### src/rtl/lcd_spi_writer.sv
// lcd_spi_writer
// Sends one 9-bit word (D/C flag + byte) to a SPI LCD panel, mode 0, MSB first.
// A transfer is accepted from IDLE when en_write is high and the post-transfer
// gap has expired. The byte is latched at acceptance, so input changes during
// the transfer are ignored.
//
// Parameters:
//   HALF_DIV   - sys_clk cycles per SCL half-period (1..255)
//   GAP_CYCLES - IDLE cycles after wr_done during which en_write is ignored (0..15)
// Ports:
//   sys_clk   - clock, rising edge
//   sys_rst_n - synchronous active-low reset
//   data      - [8] D/C select, [7:0] byte
//   en_write  - level request to send data
//   wr_done   - one-cycle pulse once the byte has left the pins
//   busy      - high from the cycle after acceptance through the wr_done cycle
//   lcd_cs_n, lcd_dc, lcd_scl, lcd_sdi - panel pins (all registered)
module lcd_spi_writer #(
  parameter int HALF_DIV   = 2,
  parameter int GAP_CYCLES = 4
) (
  input  logic       sys_clk,
  input  logic       sys_rst_n,
  input  logic [8:0] data,
  input  logic       en_write,
  output logic       wr_done,
  output logic       busy,
  output logic       lcd_cs_n,
  output logic       lcd_dc,
  output logic       lcd_scl,
  output logic       lcd_sdi
);

  typedef enum logic [1:0] {S_IDLE, S_SHIFT, S_DONE} state_t;

  localparam logic [7:0] HALF_LAST = 8'(HALF_DIV - 1);
  localparam logic [3:0] GAP_LOAD  = 4'(GAP_CYCLES);

  state_t     r_state;
  logic [7:0] r_shift;
  logic [2:0] r_bit;
  logic [7:0] r_half;
  logic [3:0] r_gap;
  logic       r_wr_done;
  logic       r_busy;
  logic       r_cs_n;
  logic       r_dc;
  logic       r_scl;
  logic       r_sdi;

  always_ff @(posedge sys_clk) begin
    if (!sys_rst_n) begin
      r_state   <= S_IDLE;
      r_shift   <= '0;
      r_bit     <= '0;
      r_half    <= '0;
      r_gap     <= '0;
      r_wr_done <= 1'b0;
      r_busy    <= 1'b0;
      r_cs_n    <= 1'b1;
      r_dc      <= 1'b0;
      r_scl     <= 1'b0;
      r_sdi     <= 1'b0;
    end else begin
      case (r_state)
        S_IDLE: begin
          if (r_gap != 4'd0) begin
            r_gap <= r_gap - 4'd1;
          end else if (en_write) begin
            r_shift <= data[7:0];
            r_dc    <= data[8];
            r_cs_n  <= 1'b0;
            r_sdi   <= data[7];
            r_scl   <= 1'b0;
            r_busy  <= 1'b1;
            r_bit   <= '0;
            r_half  <= '0;
            r_state <= S_SHIFT;
          end
        end

        S_SHIFT: begin
          if (r_half == HALF_LAST) begin
            r_half <= '0;
            if (!r_scl) begin
              // end of low phase: rising edge, panel samples SDI here
              r_scl <= 1'b1;
            end else if (r_bit == 3'd7) begin
              // end of the 8th high phase: release the bus
              r_scl     <= 1'b0;
              r_cs_n    <= 1'b1;
              r_sdi     <= 1'b0;
              r_wr_done <= 1'b1;
              r_state   <= S_DONE;
            end else begin
              // falling edge is the only place SDI moves
              r_scl   <= 1'b0;
              r_bit   <= r_bit + 3'd1;
              r_shift <= {r_shift[6:0], 1'b0};
              r_sdi   <= r_shift[6];
            end
          end else begin
            r_half <= r_half + 8'd1;
          end
        end

        S_DONE: begin
          // gap lets the producer update data off its registered wr_done
          r_wr_done <= 1'b0;
          r_busy    <= 1'b0;
          r_gap     <= GAP_LOAD;
          r_state   <= S_IDLE;
        end

        default: r_state <= S_IDLE;
      endcase
    end
  end

  assign wr_done  = r_wr_done;
  assign busy     = r_busy;
  assign lcd_cs_n = r_cs_n;
  assign lcd_dc   = r_dc;
  assign lcd_scl  = r_scl;
  assign lcd_sdi  = r_sdi;

endmodule
### config.mk
export PLATFORM = ihp-sg13g2
export DESIGN_NAME = lcd_spi_writer
export DESIGN_NICKNAME = d
export VERILOG_FILES = /design/src/rtl/lcd_spi_writer.sv
export SDC_FILE = /design/constraint.sdc
export NUM_CORES = 1
export LEC_CHECK = 0
export ABC_CLOCK_PERIOD_IN_PS = 1100
export CAP_MARGIN = 0
export CORE_AREA = 24 24 97 118
export CTS_BUF_LIST = sg13g2_buf_4 sg13g2_buf_8 sg13g2_buf_16
export DETAILED_ROUTE_END_ITERATION = 10
export DIE_AREA = 0 0 121 142
export DONT_BUFFER_PORTS = 1
export PLACE_DENSITY_LB_ADDON = 0.3
export SLEW_MARGIN = 20
export SYNTH_ARGS = -nofsm -noshare
export SYNTH_HDL_FRONTEND = slang
export SYNTH_SLANG_ARGS = --single-unit
export TNS_END_PERCENT = 10
### constraint.sdc
create_clock -name sys_clk -period 1.1 [get_ports sys_clk]
set_input_delay 0.055 -clock sys_clk [delete_from_list [all_inputs] [get_ports sys_clk]]
set_output_delay 0.055 -clock sys_clk [all_outputs]
set_load 0.1 [all_outputs]
==> results.toml, run 1 <==
[logic_synthesis]
yosysSeqAreaShare = 0.516
syn_area_per_cell_um2 = 16.9
synth_largest_area_cell = "dfrbpq_1"
yosysWarnings = 1
syn_area_um2 = 2850
postSynthCellCount = 169
synth.distinct_cells = 27
ys_ff_latch = 30
synth_top_flop_cell = "dfrbpq_1"
netlist_top_cells_area = "dfrbpq_1 (52%), a21oi_1 (7.0%), mux2_1 (4.5%)"
netlist.area_leader.share = 0.516

[setup_path]
r2r-start = "r_half[3]$_SDFFE_PN0P_"
cp-start-kind = "flop"
rrSetupSlack_ps = -10
critPathMaxFanout = 8
crit_required_ps = 1190
crit_arrival_ps = 1210
timing.rr.end = "r_shift[1]$_SDFFE_PN0P_"
critical_path_class = "flop to flop"
cp-end-kind = "flop"
r2r_cells = 7

[timing]
max_freq_mhz = 899
period_share = 1.01
slew_violations = 0
fin_crit_ps = 1110
final.setup_skew_ps = 6.05
slew_headroom = 0.831
final-hold-violation-count = 0
setup_ws_ps = -12.6
worst_pin_slew_ps = 423
rsz0062_at_grt = "yes"
drv_fanout = 0
setup_viol = 2
tns_ps = -15.9

[route]
ant_nets = 0
via_per_inst = 5.47
route.detailed.drc = 0
routed_wl_um = 5080
wl_per_cell_um = 21.2
dr_total_vias = 1313
firstDrtPassIters = 4
drtIter0Drc = 108

[grt]
grt_pass1_vias = 1348
use_metal3 = 0.0590
grt_overflow_total = 0
antenna_found_initial = 0
grt_use_metal4 = 0
busiest_layer = "Metal2"
use_metal2 = 0.132
gr-usage-all-layers = 0.0455
grt_max_degree = 9
grt_pass1_wl_um = 8250

[floorplan]
die_area_um2 = 17200
ios = 18
die_y_um = 142
start_util = 0.430
taps = 0
die_w_um = 121
row_count = 24
core-area_um2 = 6620

[power_and_ir_drop]
design_power_total_uw = 2360
ir_drop_v = 0.00580
powerDensity_nw_per_um2 = 686
p_leak_uw = 0.214

[worst_hold_path]
hold_path_startpoint = "sys_rst_n"
hold_end = "r_state[0]$_SDFFE_PN0P_"
hp-class = "input pin to flop"
hold_depth = 2

[place]
place_ws_ps = -9.80
post_dp_cell_area_um2 = 3180
post-dp-hpwl_um = 3910
port_buffers = 0
gp_congestion = 0.464

[cts]
cts_root_buffer = "buf_4"
clk_latency_ps = 220
path_clk_slew_ps = 40
cts.sinks = 30
numCtsBuffers = 9
cts_tree = "built"
clockBufferDepth = 2
h-tree-depth = 3

[layout]
syn2layout_area_growth_pct = 20.9
n_fill_cell = 375
fin_nets = 247
diodes = 0
final_layout_size_suffix_gt1_frac = 0.100
multiInputGateArea_um2 = 1270
register_area_um2 = 1470
fin_area_um2 = 3440

[run_status]
status = "finished, violations left"
violations = "negative setup slack"

[flow_run]
maxCapViolCount = 0
## cell usage in the layout (no fill, tap or decap)
cell / instances
a21oi_1: 22
a21oi_2: 1
a22oi_1: 4
and2_1: 6
and3_1: 8
and3_2: 1
buf_1: 23
buf_2: 5
buf_4: 10
dfrbpq_1: 29
dfrbpq_2: 1
dlygate4sd3_1: 4
inv_1: 12
mux2_1: 7
nand2_1: 16
nand2_2: 1
nand2b_1: 10
nand3_1: 7
nand4_1: 3
nor2_1: 14
nor2_2: 1
nor2b_1: 2
nor2b_2: 2
nor3_1: 3
nor3_2: 1
nor4_1: 1
nor4_2: 1
o21ai_1: 8
or2_1: 1
or3_1: 1
or4_1: 1
tiehi: 30
xnor2_1: 4
## final cells by class
class,count,area share
inverters,5,0.00790
multi-input cells,126,0.368
clock inverters,7,0.0111
flip-flops and latches,30,0.427
repair buffers,33,0.0848
clock buffers,9,0.0379
tie cells,30,0.0632
## per-layer routing
metal	vias to the layer above	wire length (um)
Metal5	-	0
Metal4	0	91
Metal3	17	1960
Metal2	576	3030
Metal1	720	-
## state kept, by name (all words and copies together), names as in the netlist
name / count
r_bit: 3
lcd_cs_n: 1
busy: 1
r_state: 2
lcd_sdi: 1
lcd_dc: 1
r_gap: 4
r_shift: 7
r_half: 8
wr_done: 1
lcd_scl: 1
## worst max path at each step
stage | start | end | slack (ps) | cells after the start
3_5_place_dp | r_half[3]$_SDFFE_PN0P_ | r_shift[4]$_SDFFE_PN0P_ | -10 | 7
5_1_grt | r_half[2]$_SDFFE_PN0P_ | r_shift[4]$_SDFFE_PN0P_ | -110 | 7
2_1_floorplan | r_half[2]$_SDFFE_PN0P_ | lcd_sdi$_SDFFE_PN0P_ | -50 | 6
6_report | r_half[3]$_SDFFE_PN0P_ | r_shift[1]$_SDFFE_PN0P_ | -10 | 7
3_3_place_gp | r_half[2]$_SDFFE_PN0P_ | lcd_sdi$_SDFFE_PN0P_ | 10 | 5
4_1_cts | r_half[3]$_SDFFE_PN0P_ | r_shift[4]$_SDFFE_PN0P_ | -10 | 7
## cell families after synthesis
kind of cell           Yosys count  share of synthesized area
AND/OR/NAND/NOR                 80                      0.257
AO/OA/AOI/OAI                   35                      0.116
flip-flops                      30                      0.516
buffers and inverters           12                     0.0433
multiplexers                     7                     0.0446
XOR/XNOR                         4                     0.0204
other                            1                    0.00255
## metrics by stage
| stage | instances | hold slack (ps) | util |
|---|---|---|---|
| finish | 240 | 21.6 | 0.520 |
| global route | 240 | 2.59 | 0.520 |
| detailed placement | 218 | 129 | 0.480 |
| global placement | 218 | 127 | 0.480 |
| floorplan | 198 | 161 | - |
| CTS | 239 | 2.82 | 0.515 |
## power breakdown
group	switching, uW	internal [uW]
registers	15.9	1520
clock network	284	318
logic	143	81.7
total	444	1920
## cells in the mapped netlist (2+ instances only)
| cell | instances |
|---|---|
| a21oi_1 | 22 |
| a22oi_1 | 4 |
| and2_1 | 6 |
| and3_1 | 9 |
| buf_1 | 2 |
| buf_4 | 4 |
| dfrbpq_1 | 30 |
| inv_1 | 5 |
| mux2_1 | 7 |
| nand2_1 | 17 |
| nand2b_1 | 10 |
| nand3_1 | 7 |
| nand4_1 | 3 |
| nor2_1 | 15 |
| nor2b_1 | 3 |
| nor3_1 | 4 |
| o21ai_1 | 8 |
| xnor2_1 | 4 |
## critical path, stage by stage (launching register included)
cell and delay (ps):
dfrbpq_1 180, or4_1 220, nor4_2 110, buf_2 130
a21oi_2 70, buf_4 100, nand2b_1 90, a21oi_1 80
## timing repair
action,in CTS,in global routing
setup buffers,2,0
pin swaps,0,3
endpoints found under the hold margin,10,1
hold buffers,3,1
gates resized for setup,1,5
setup endpoints to repair,6,17
(Power assumes the default switching activity.)
==> run 2, diff against run 1 <==
--- a/config.mk
+++ b/config.mk
@@ -5,7 +5,8 @@
 export SDC_FILE = /design/constraint.sdc
 export NUM_CORES = 1
 export LEC_CHECK = 0
-export ABC_CLOCK_PERIOD_IN_PS = 1100
+export ABC_AREA = 1
+export ABC_CLOCK_PERIOD_IN_PS = 1450
 export CAP_MARGIN = 0
 export CORE_AREA = 24 24 97 118
 export CTS_BUF_LIST = sg13g2_buf_4 sg13g2_buf_8 sg13g2_buf_16
==> constraint.sdc (replaced) <==
create_clock -name sys_clk -period 1.45 [get_ports sys_clk]
set_input_delay 0.0725 -clock sys_clk [delete_from_list [all_inputs] [get_ports sys_clk]]
set_output_delay 0.0725 -clock sys_clk [all_outputs]
set_load 0.1 [all_outputs]
==> run 2 against run 1 <==
Effect of this change:
- the flow now finishes without violations
- register-to-register slack better by 260 ps
- first-iteration DRC count is 35% lower
- die area stayed put
- critical path depth is 2 higher
- critical endpoint is now r_shift[5]$_SDFFE_PN0P_
- non-clock buffer count is 15 lower
- via count is 0.69% higher
- sequential share of layout area is 2.1 points higher
- combinational power is 120% higher
- maximum frequency is 7.6% lower
- clock-buffer cell count stayed put
==> results.toml, run 2 <==
[power_and_ir_drop]
ir_drop_v = 0.00253
powerDensity_nw_per_um2 = 685
p_leak_uw = 0.213
design_power_total_uw = 2250

[cts]
cts-resized-gates = 0
cts_hold_buf = 3
numCtsBuffers = 9
cts_root_buffer = "buf_4"
h-tree-depth = 3
cts_tree = "built"
clockBufferDepth = 2
cts.sinks = 30
path_clk_slew_ps = 40
clk_latency_ps = 220
post-cts-setup-buffer-count = 0

[route]
dr_total_vias = 1322
wl_metal3_um = 2080
wl_per_cell_um = 19.8
metal2_length_um = 2770
firstDrtPassIters = 4
ant_nets = 0
drtIter0Drc = 70
routed_wl_um = 4910
via_per_inst = 5.33
route.detailed.drc = 0
dr_wl_metal4_um = 62
top_layer_used = "Metal4"

[logic_synthesis]
synth.distinct_cells = 20
synth_comb_area_leader = "simple AND/OR/NAND/NOR gates"
synth_top_flop_cell = "dfrbpq_1"
synth_largest_area_cell = "dfrbpq_1"
netlist.area_leader.share = 0.523
synth-simple-area-share = 0.300
synth_most_common_cell = "nor2_1"
yosys-top-cells-count = "nor2_1 (37), dfrbpq_1 (30), a21oi_1 (25), nand2_1 (23), inv_1 (17)"
syn_area_um2 = 2810
synthXorXnorAreaFrac = 0
ys_ff_latch = 30
syn_area_per_cell_um2 = 14.5
yosysWarnings = 1
yosysSeqAreaShare = 0.523
postSynthCellCount = 194
synth-compound-area-share = 0.123
netlist_top_cells_area = "dfrbpq_1 (52%), nor2_1 (9.6%), a21oi_1 (8.1%)"
synthMuxAreaShare = 0

[floorplan]
taps = 0
start_util = 0.424
row_count = 24
die_w_um = 121
ios = 18
die_area_um2 = 17200
core-area_um2 = 6620
die_y_um = 142

[setup_path]
crit_required_ps = 1560
critical_path_class = "flop to flop"
max_stage_delay_ps = 200
path_cells = "nor2_2, nand4_1, nand2_1, nand2_2, nor2_2, buf_1, nand3_1, nand2_1, nor2_1"
r2r_cells = 9
critPathMaxFanout = 8
crit_arrival_ps = 1310
cp-start-kind = "flop"
cp_slowest_cell = "dfrbpq_1"
cp-end-kind = "flop"

[timing]
final.setup_skew_ps = 4.27
fin_crit_ps = 1200
slew_violations = 0
rsz0062_at_grt = "no"
drv_fanout = 0
final-hold-violation-count = 0
period_share = 0.831
max_freq_mhz = 830
slew_headroom = 0.820
worst_pin_slew_ps = 452
setup_viol = 0
tns_ps = 0

[place]
port_buffers = 0
dp_cells = 232
gp_congestion = 0.476
post-dp-hpwl_um = 3720

[layout]
reg_top3 = "r_half (8), r_shift (7), r_gap (4)"
largest_reg_flops = 8
final_common_cell = "nor2_1"
largest_register = "r_half"
final_cells = 248
final_cell_mix = "nor2_1 (37), dfrbpq_1 (30), tiehi (30), a21oi_1 (25), nand2_1 (23)"
diodes = 0
syn2layout_area_growth_pct = 16.8
n_fill_cell = 424
utilization = 0.496
final_layout_size_suffix_gt1_frac = 0.0726
fin_nets = 260

[grt]
grt_overflow_total = 0
antenna_found_initial = 0
grt_pass1_vias = 1331
grt_max_degree = 16
grt_pass1_wl_um = 7790
gr-usage-all-layers = 0.0436

[worst_hold_path]
hold_depth = 4
hp-class = "input pin to flop"

[flow_run]
maxCapViolCount = 0

[run_status]
status = "complete, no violations"
==> run 2: cell type report <==
type	instances	area (um^2)	share of cell area
clock buffer	9	131	0.0398
clock inverter	2	10.9	0.00332
inverter	19	107	0.0326
multi-input combinational	140	1190	0.362
sequential	30	1470	0.448
tie	30	218	0.0664
timing repair buffer	18	158	0.0481
==> run 2: critical path, delay by kind of cell (launching register included) <==
family	cells	cell delay, ps
DFF	1	200
buffers and inverters	1	160
and+or+nand+nor	8	740
==> run 2: kinds of logic after synthesis <==
kind of cell	after synthesis
AND/OR/NAND/NOR	103
buffers and inverters	23
other	1
AO/OA/AOI/OAI	37
flip-flops	30
==> run 2: final timing paths <==
check | slack, ps | endpoint | start
worst min-delay path | 70 | lcd_sdi$_SDFFE_PN0P_ | data[7]
worst max-delay path | 250 | r_shift[5]$_SDFFE_PN0P_ | r_gap[0]$_SDFFE_PN0P_
worst max register to register | 250 | r_shift[5]$_SDFFE_PN0P_ | r_gap[0]$_SDFFE_PN0P_
worst min register to register | 290 | busy$_SDFFE_PN0P_ | busy$_SDFFE_PN0P_
==> run 2: per-layer routing <==
layer / up-vias / global-route usage
Metal1: 741 / -
Metal2: 572 / 0.111
Metal3: 9 / 0.0678
Metal4: 0 / 0
Metal5: - / 0
==> run 2: per-stage QoR <==
step           hold slack [ps]  instance area (um^2)  worst slack [ps]
2_1_floorplan              158                  3020               354
3_3_place_gp               170                  3080               285
3_5_place_dp               169                  3080               245
4_1_cts                   55.1                  3270               233
5_1_grt                   49.8                  3280               100
6_report                  65.5                  3280               246
==> run 2: power breakdown <==
part	switching (uW)	total, uW	internal (uW)
Combinational	357	503	146
Clock	196	427	230
Sequential	46.5	1320	1270
==> run 3, diff against run 2 <==
--- a/config.mk
+++ b/config.mk
@@ -6,7 +6,7 @@
 export NUM_CORES = 1
 export LEC_CHECK = 0
 export ABC_AREA = 1
-export ABC_CLOCK_PERIOD_IN_PS = 1450
+export ABC_CLOCK_PERIOD_IN_PS = 1000
 export CAP_MARGIN = 0
 export CORE_AREA = 24 24 97 118
 export CTS_BUF_LIST = sg13g2_buf_4 sg13g2_buf_8 sg13g2_buf_16
==> constraint.sdc (replaced) <==
create_clock -name sys_clk -period 1 [get_ports sys_clk]
set_input_delay 0.05 -clock sys_clk [delete_from_list [all_inputs] [get_ports sys_clk]]
set_output_delay 0.05 -clock sys_clk [all_outputs]
set_load 0.1 [all_outputs]
==> run 3 against run 2 <==
Effect of this change:
- the flow now finishes with violations (negative hold slack, negative setup slack)
- maximum frequency increased by 9.0%
- clock skew about the same
- clock power increased by 45%
- sequential share of layout area decreased by 5.2 points
- via count increased by 10%
- critical path depth decreased by 1
- cell area increased by 13%
- setup slack got worse by 350 ps
==> results.toml, run 3 (same netlist as run 2, synthesis figures left out) <==
[place]
post_dp_cell_area_um2 = 3420
gp_congestion = 0.461
post-dp-hpwl_um = 3970
port_buffers = 0

[timing]
period_share = 1.11
fin_crit_ps = 1110
setup_viol = 15
tns_ps = -929
setup_ws_ps = -105
final-hold-violation-count = 19
holdWs_ps = -90.0
slew_headroom = 0.833
drv_fanout = 0
final.setup_skew_ps = 4.71
max_freq_mhz = 905
rsz0062_at_grt = "yes"
slew_violations = 0
worst_pin_slew_ps = 419

[floorplan]
core-area_um2 = 6620
row_count = 24
die_y_um = 142
ios = 18
start_util = 0.424
die_area_um2 = 17200
taps = 0
die_w_um = 121

[cts]
h-tree-depth = 3
path_clk_slew_ps = 40
cts.sinks = 30
clk_latency_ps = 220
cts_hold_buf = 2
cts_tree = "built"
numCtsBuffers = 9
cts_root_buffer = "buf_4"
clockBufferDepth = 2

[layout]
reg_top3 = "r_half (8), r_shift (7), r_gap (4)"
largest_reg_flops = 8
fin_nets = 301
largest_register = "r_half"
final_common_cell = "buf_1"
final_layout_size_suffix_gt1_frac = 0.194
utilization = 0.562
n_fill_cell = 385
fin_area_um2 = 3720
final_cell_mix = "buf_1 (44), tiehi (30), nor2_1 (27), dfrbpq_1 (27), a21oi_1 (25)"
syn2layout_area_growth_pct = 32.5
diodes = 0

[setup_path]
cp-end-kind = "flop"
crit_arrival_ps = 1210
crit_required_ps = 1100
critPathMaxFanout = 3
cp-start-kind = "flop"
critical_path_class = "flop to flop"

[grt]
grt_pass1_vias = 1444
antenna_found_initial = 0
grt_overflow_total = 0
grt_max_degree = 16
grt_pass1_wl_um = 8360
gr-usage-all-layers = 0.0456

[run_status]
violations = "negative hold slack, negative setup slack"
status = "finished, violations left"

[power_and_ir_drop]
p_leak_uw = 0.195
swShare = 0.272
ir_drop_v = 0.00610
p_seq_frac = 0.546
powerDensity_nw_per_um2 = 940
intPower_uw = 2550
p_clk_frac = 0.177
power_frac_comb = 0.277
switchingPower_uw = 952

[route]
via_per_inst = 5.05
dr_total_vias = 1459
firstDrtPassIters = 4
wl_metal3_um = 2120
dr_wl_metal4_um = 130
route.detailed.drc = 0
routed_wl_um = 5270
drtIter0Drc = 41
ant_nets = 0
wl_per_cell_um = 18.2
metal2_length_um = 3010

[worst_hold_path]
hp-class = "input pin to flop"

[flow_run]
maxCapViolCount = 0
-- run 3: cell count changes in the layout (fill, tap and decap cells not counted), sizes merged --
cell | before | now
buf | 24 | 66
dlygate4sd3 | 3 | 2
-- run 3: worst max-delay path, stage by stage (launching register included) --
cell,delay (ps)
dfrbpq_2,190
nor2_2,60
nand4_1,130
buf_1,110
a21oi_2,110
nand3_1,170
buf_1,110
nand2_1,40
a21oi_1,60
-- run 3: metrics by stage --
stage                     total power [uW]  hold slack (ps)  setup slack (ps)  instances
after global placement                2780              152             -41.2        274
after global routing                  3690             -103              -171        289
after CTS                             3450            -87.7             -76.3        287
after detailed placement              2790              151             -64.3        274
after floorplan                       2500              136              21.2        223
final                                 3500            -90.0              -105        289
-- run 3: power groups by stage --
stage          sequential (uW)  clock [uW]  combinational, uW
6_report                  1910         620                969
3_3_place_gp              1920           0                863
2_1_floorplan             2050           0                448
5_1_grt                   1920         699               1070
3_5_place_dp              1920           0                874
4_1_cts                   1910         639                900
-- run 3: final timing paths --
| kind | start | end | slack (ps) | cells past startpoint |
|---|---|---|---|---|
| worst max-delay path | r_gap[1]$_SDFFE_PN0P_ | r_shift[0]$_SDFFE_PN0P_ | -110 | 8 |
| worst min-delay path | sys_rst_n | r_half[7]$_SDFFE_PN0P_ | -90 | 2 |
| worst min register to register | busy$_SDFFE_PN0P_ | busy$_SDFFE_PN0P_ | 290 | 2 |
| worst max register to register | r_gap[1]$_SDFFE_PN0P_ | r_shift[0]$_SDFFE_PN0P_ | -110 | 8 |
-- run 3: routing by layer --
metal	share of wire	GRT usage	vias up
Metal1	-	-	820
Metal4	0.025	0	0
Metal2	0.57	0.119	620
Metal5	0	0	-
Metal3	0.40	0.0691	19
-- run 3: what timing repair did --
| action | 4_1_cts | 5_1_grt |
|---|---|---|
| setup buffers | 0 | 2 |
| hold endpoints to repair | 19 | 19 |
| endpoints found under the setup margin | 17 | 24 |
| gates resized for setup | 8 | 21 |
| pin swaps | 0 | 7 |
-- run 3: final cells by class --
type,instances,area (um^2),share of cell area
sequential,30,1480,0.396
multi-input combinational,140,1280,0.343
timing repair buffer,59,495,0.133
tie,30,218,0.0585
clock buffer,9,131,0.0351
inverter,19,114,0.0307
clock inverter,2,10.9,0.00293
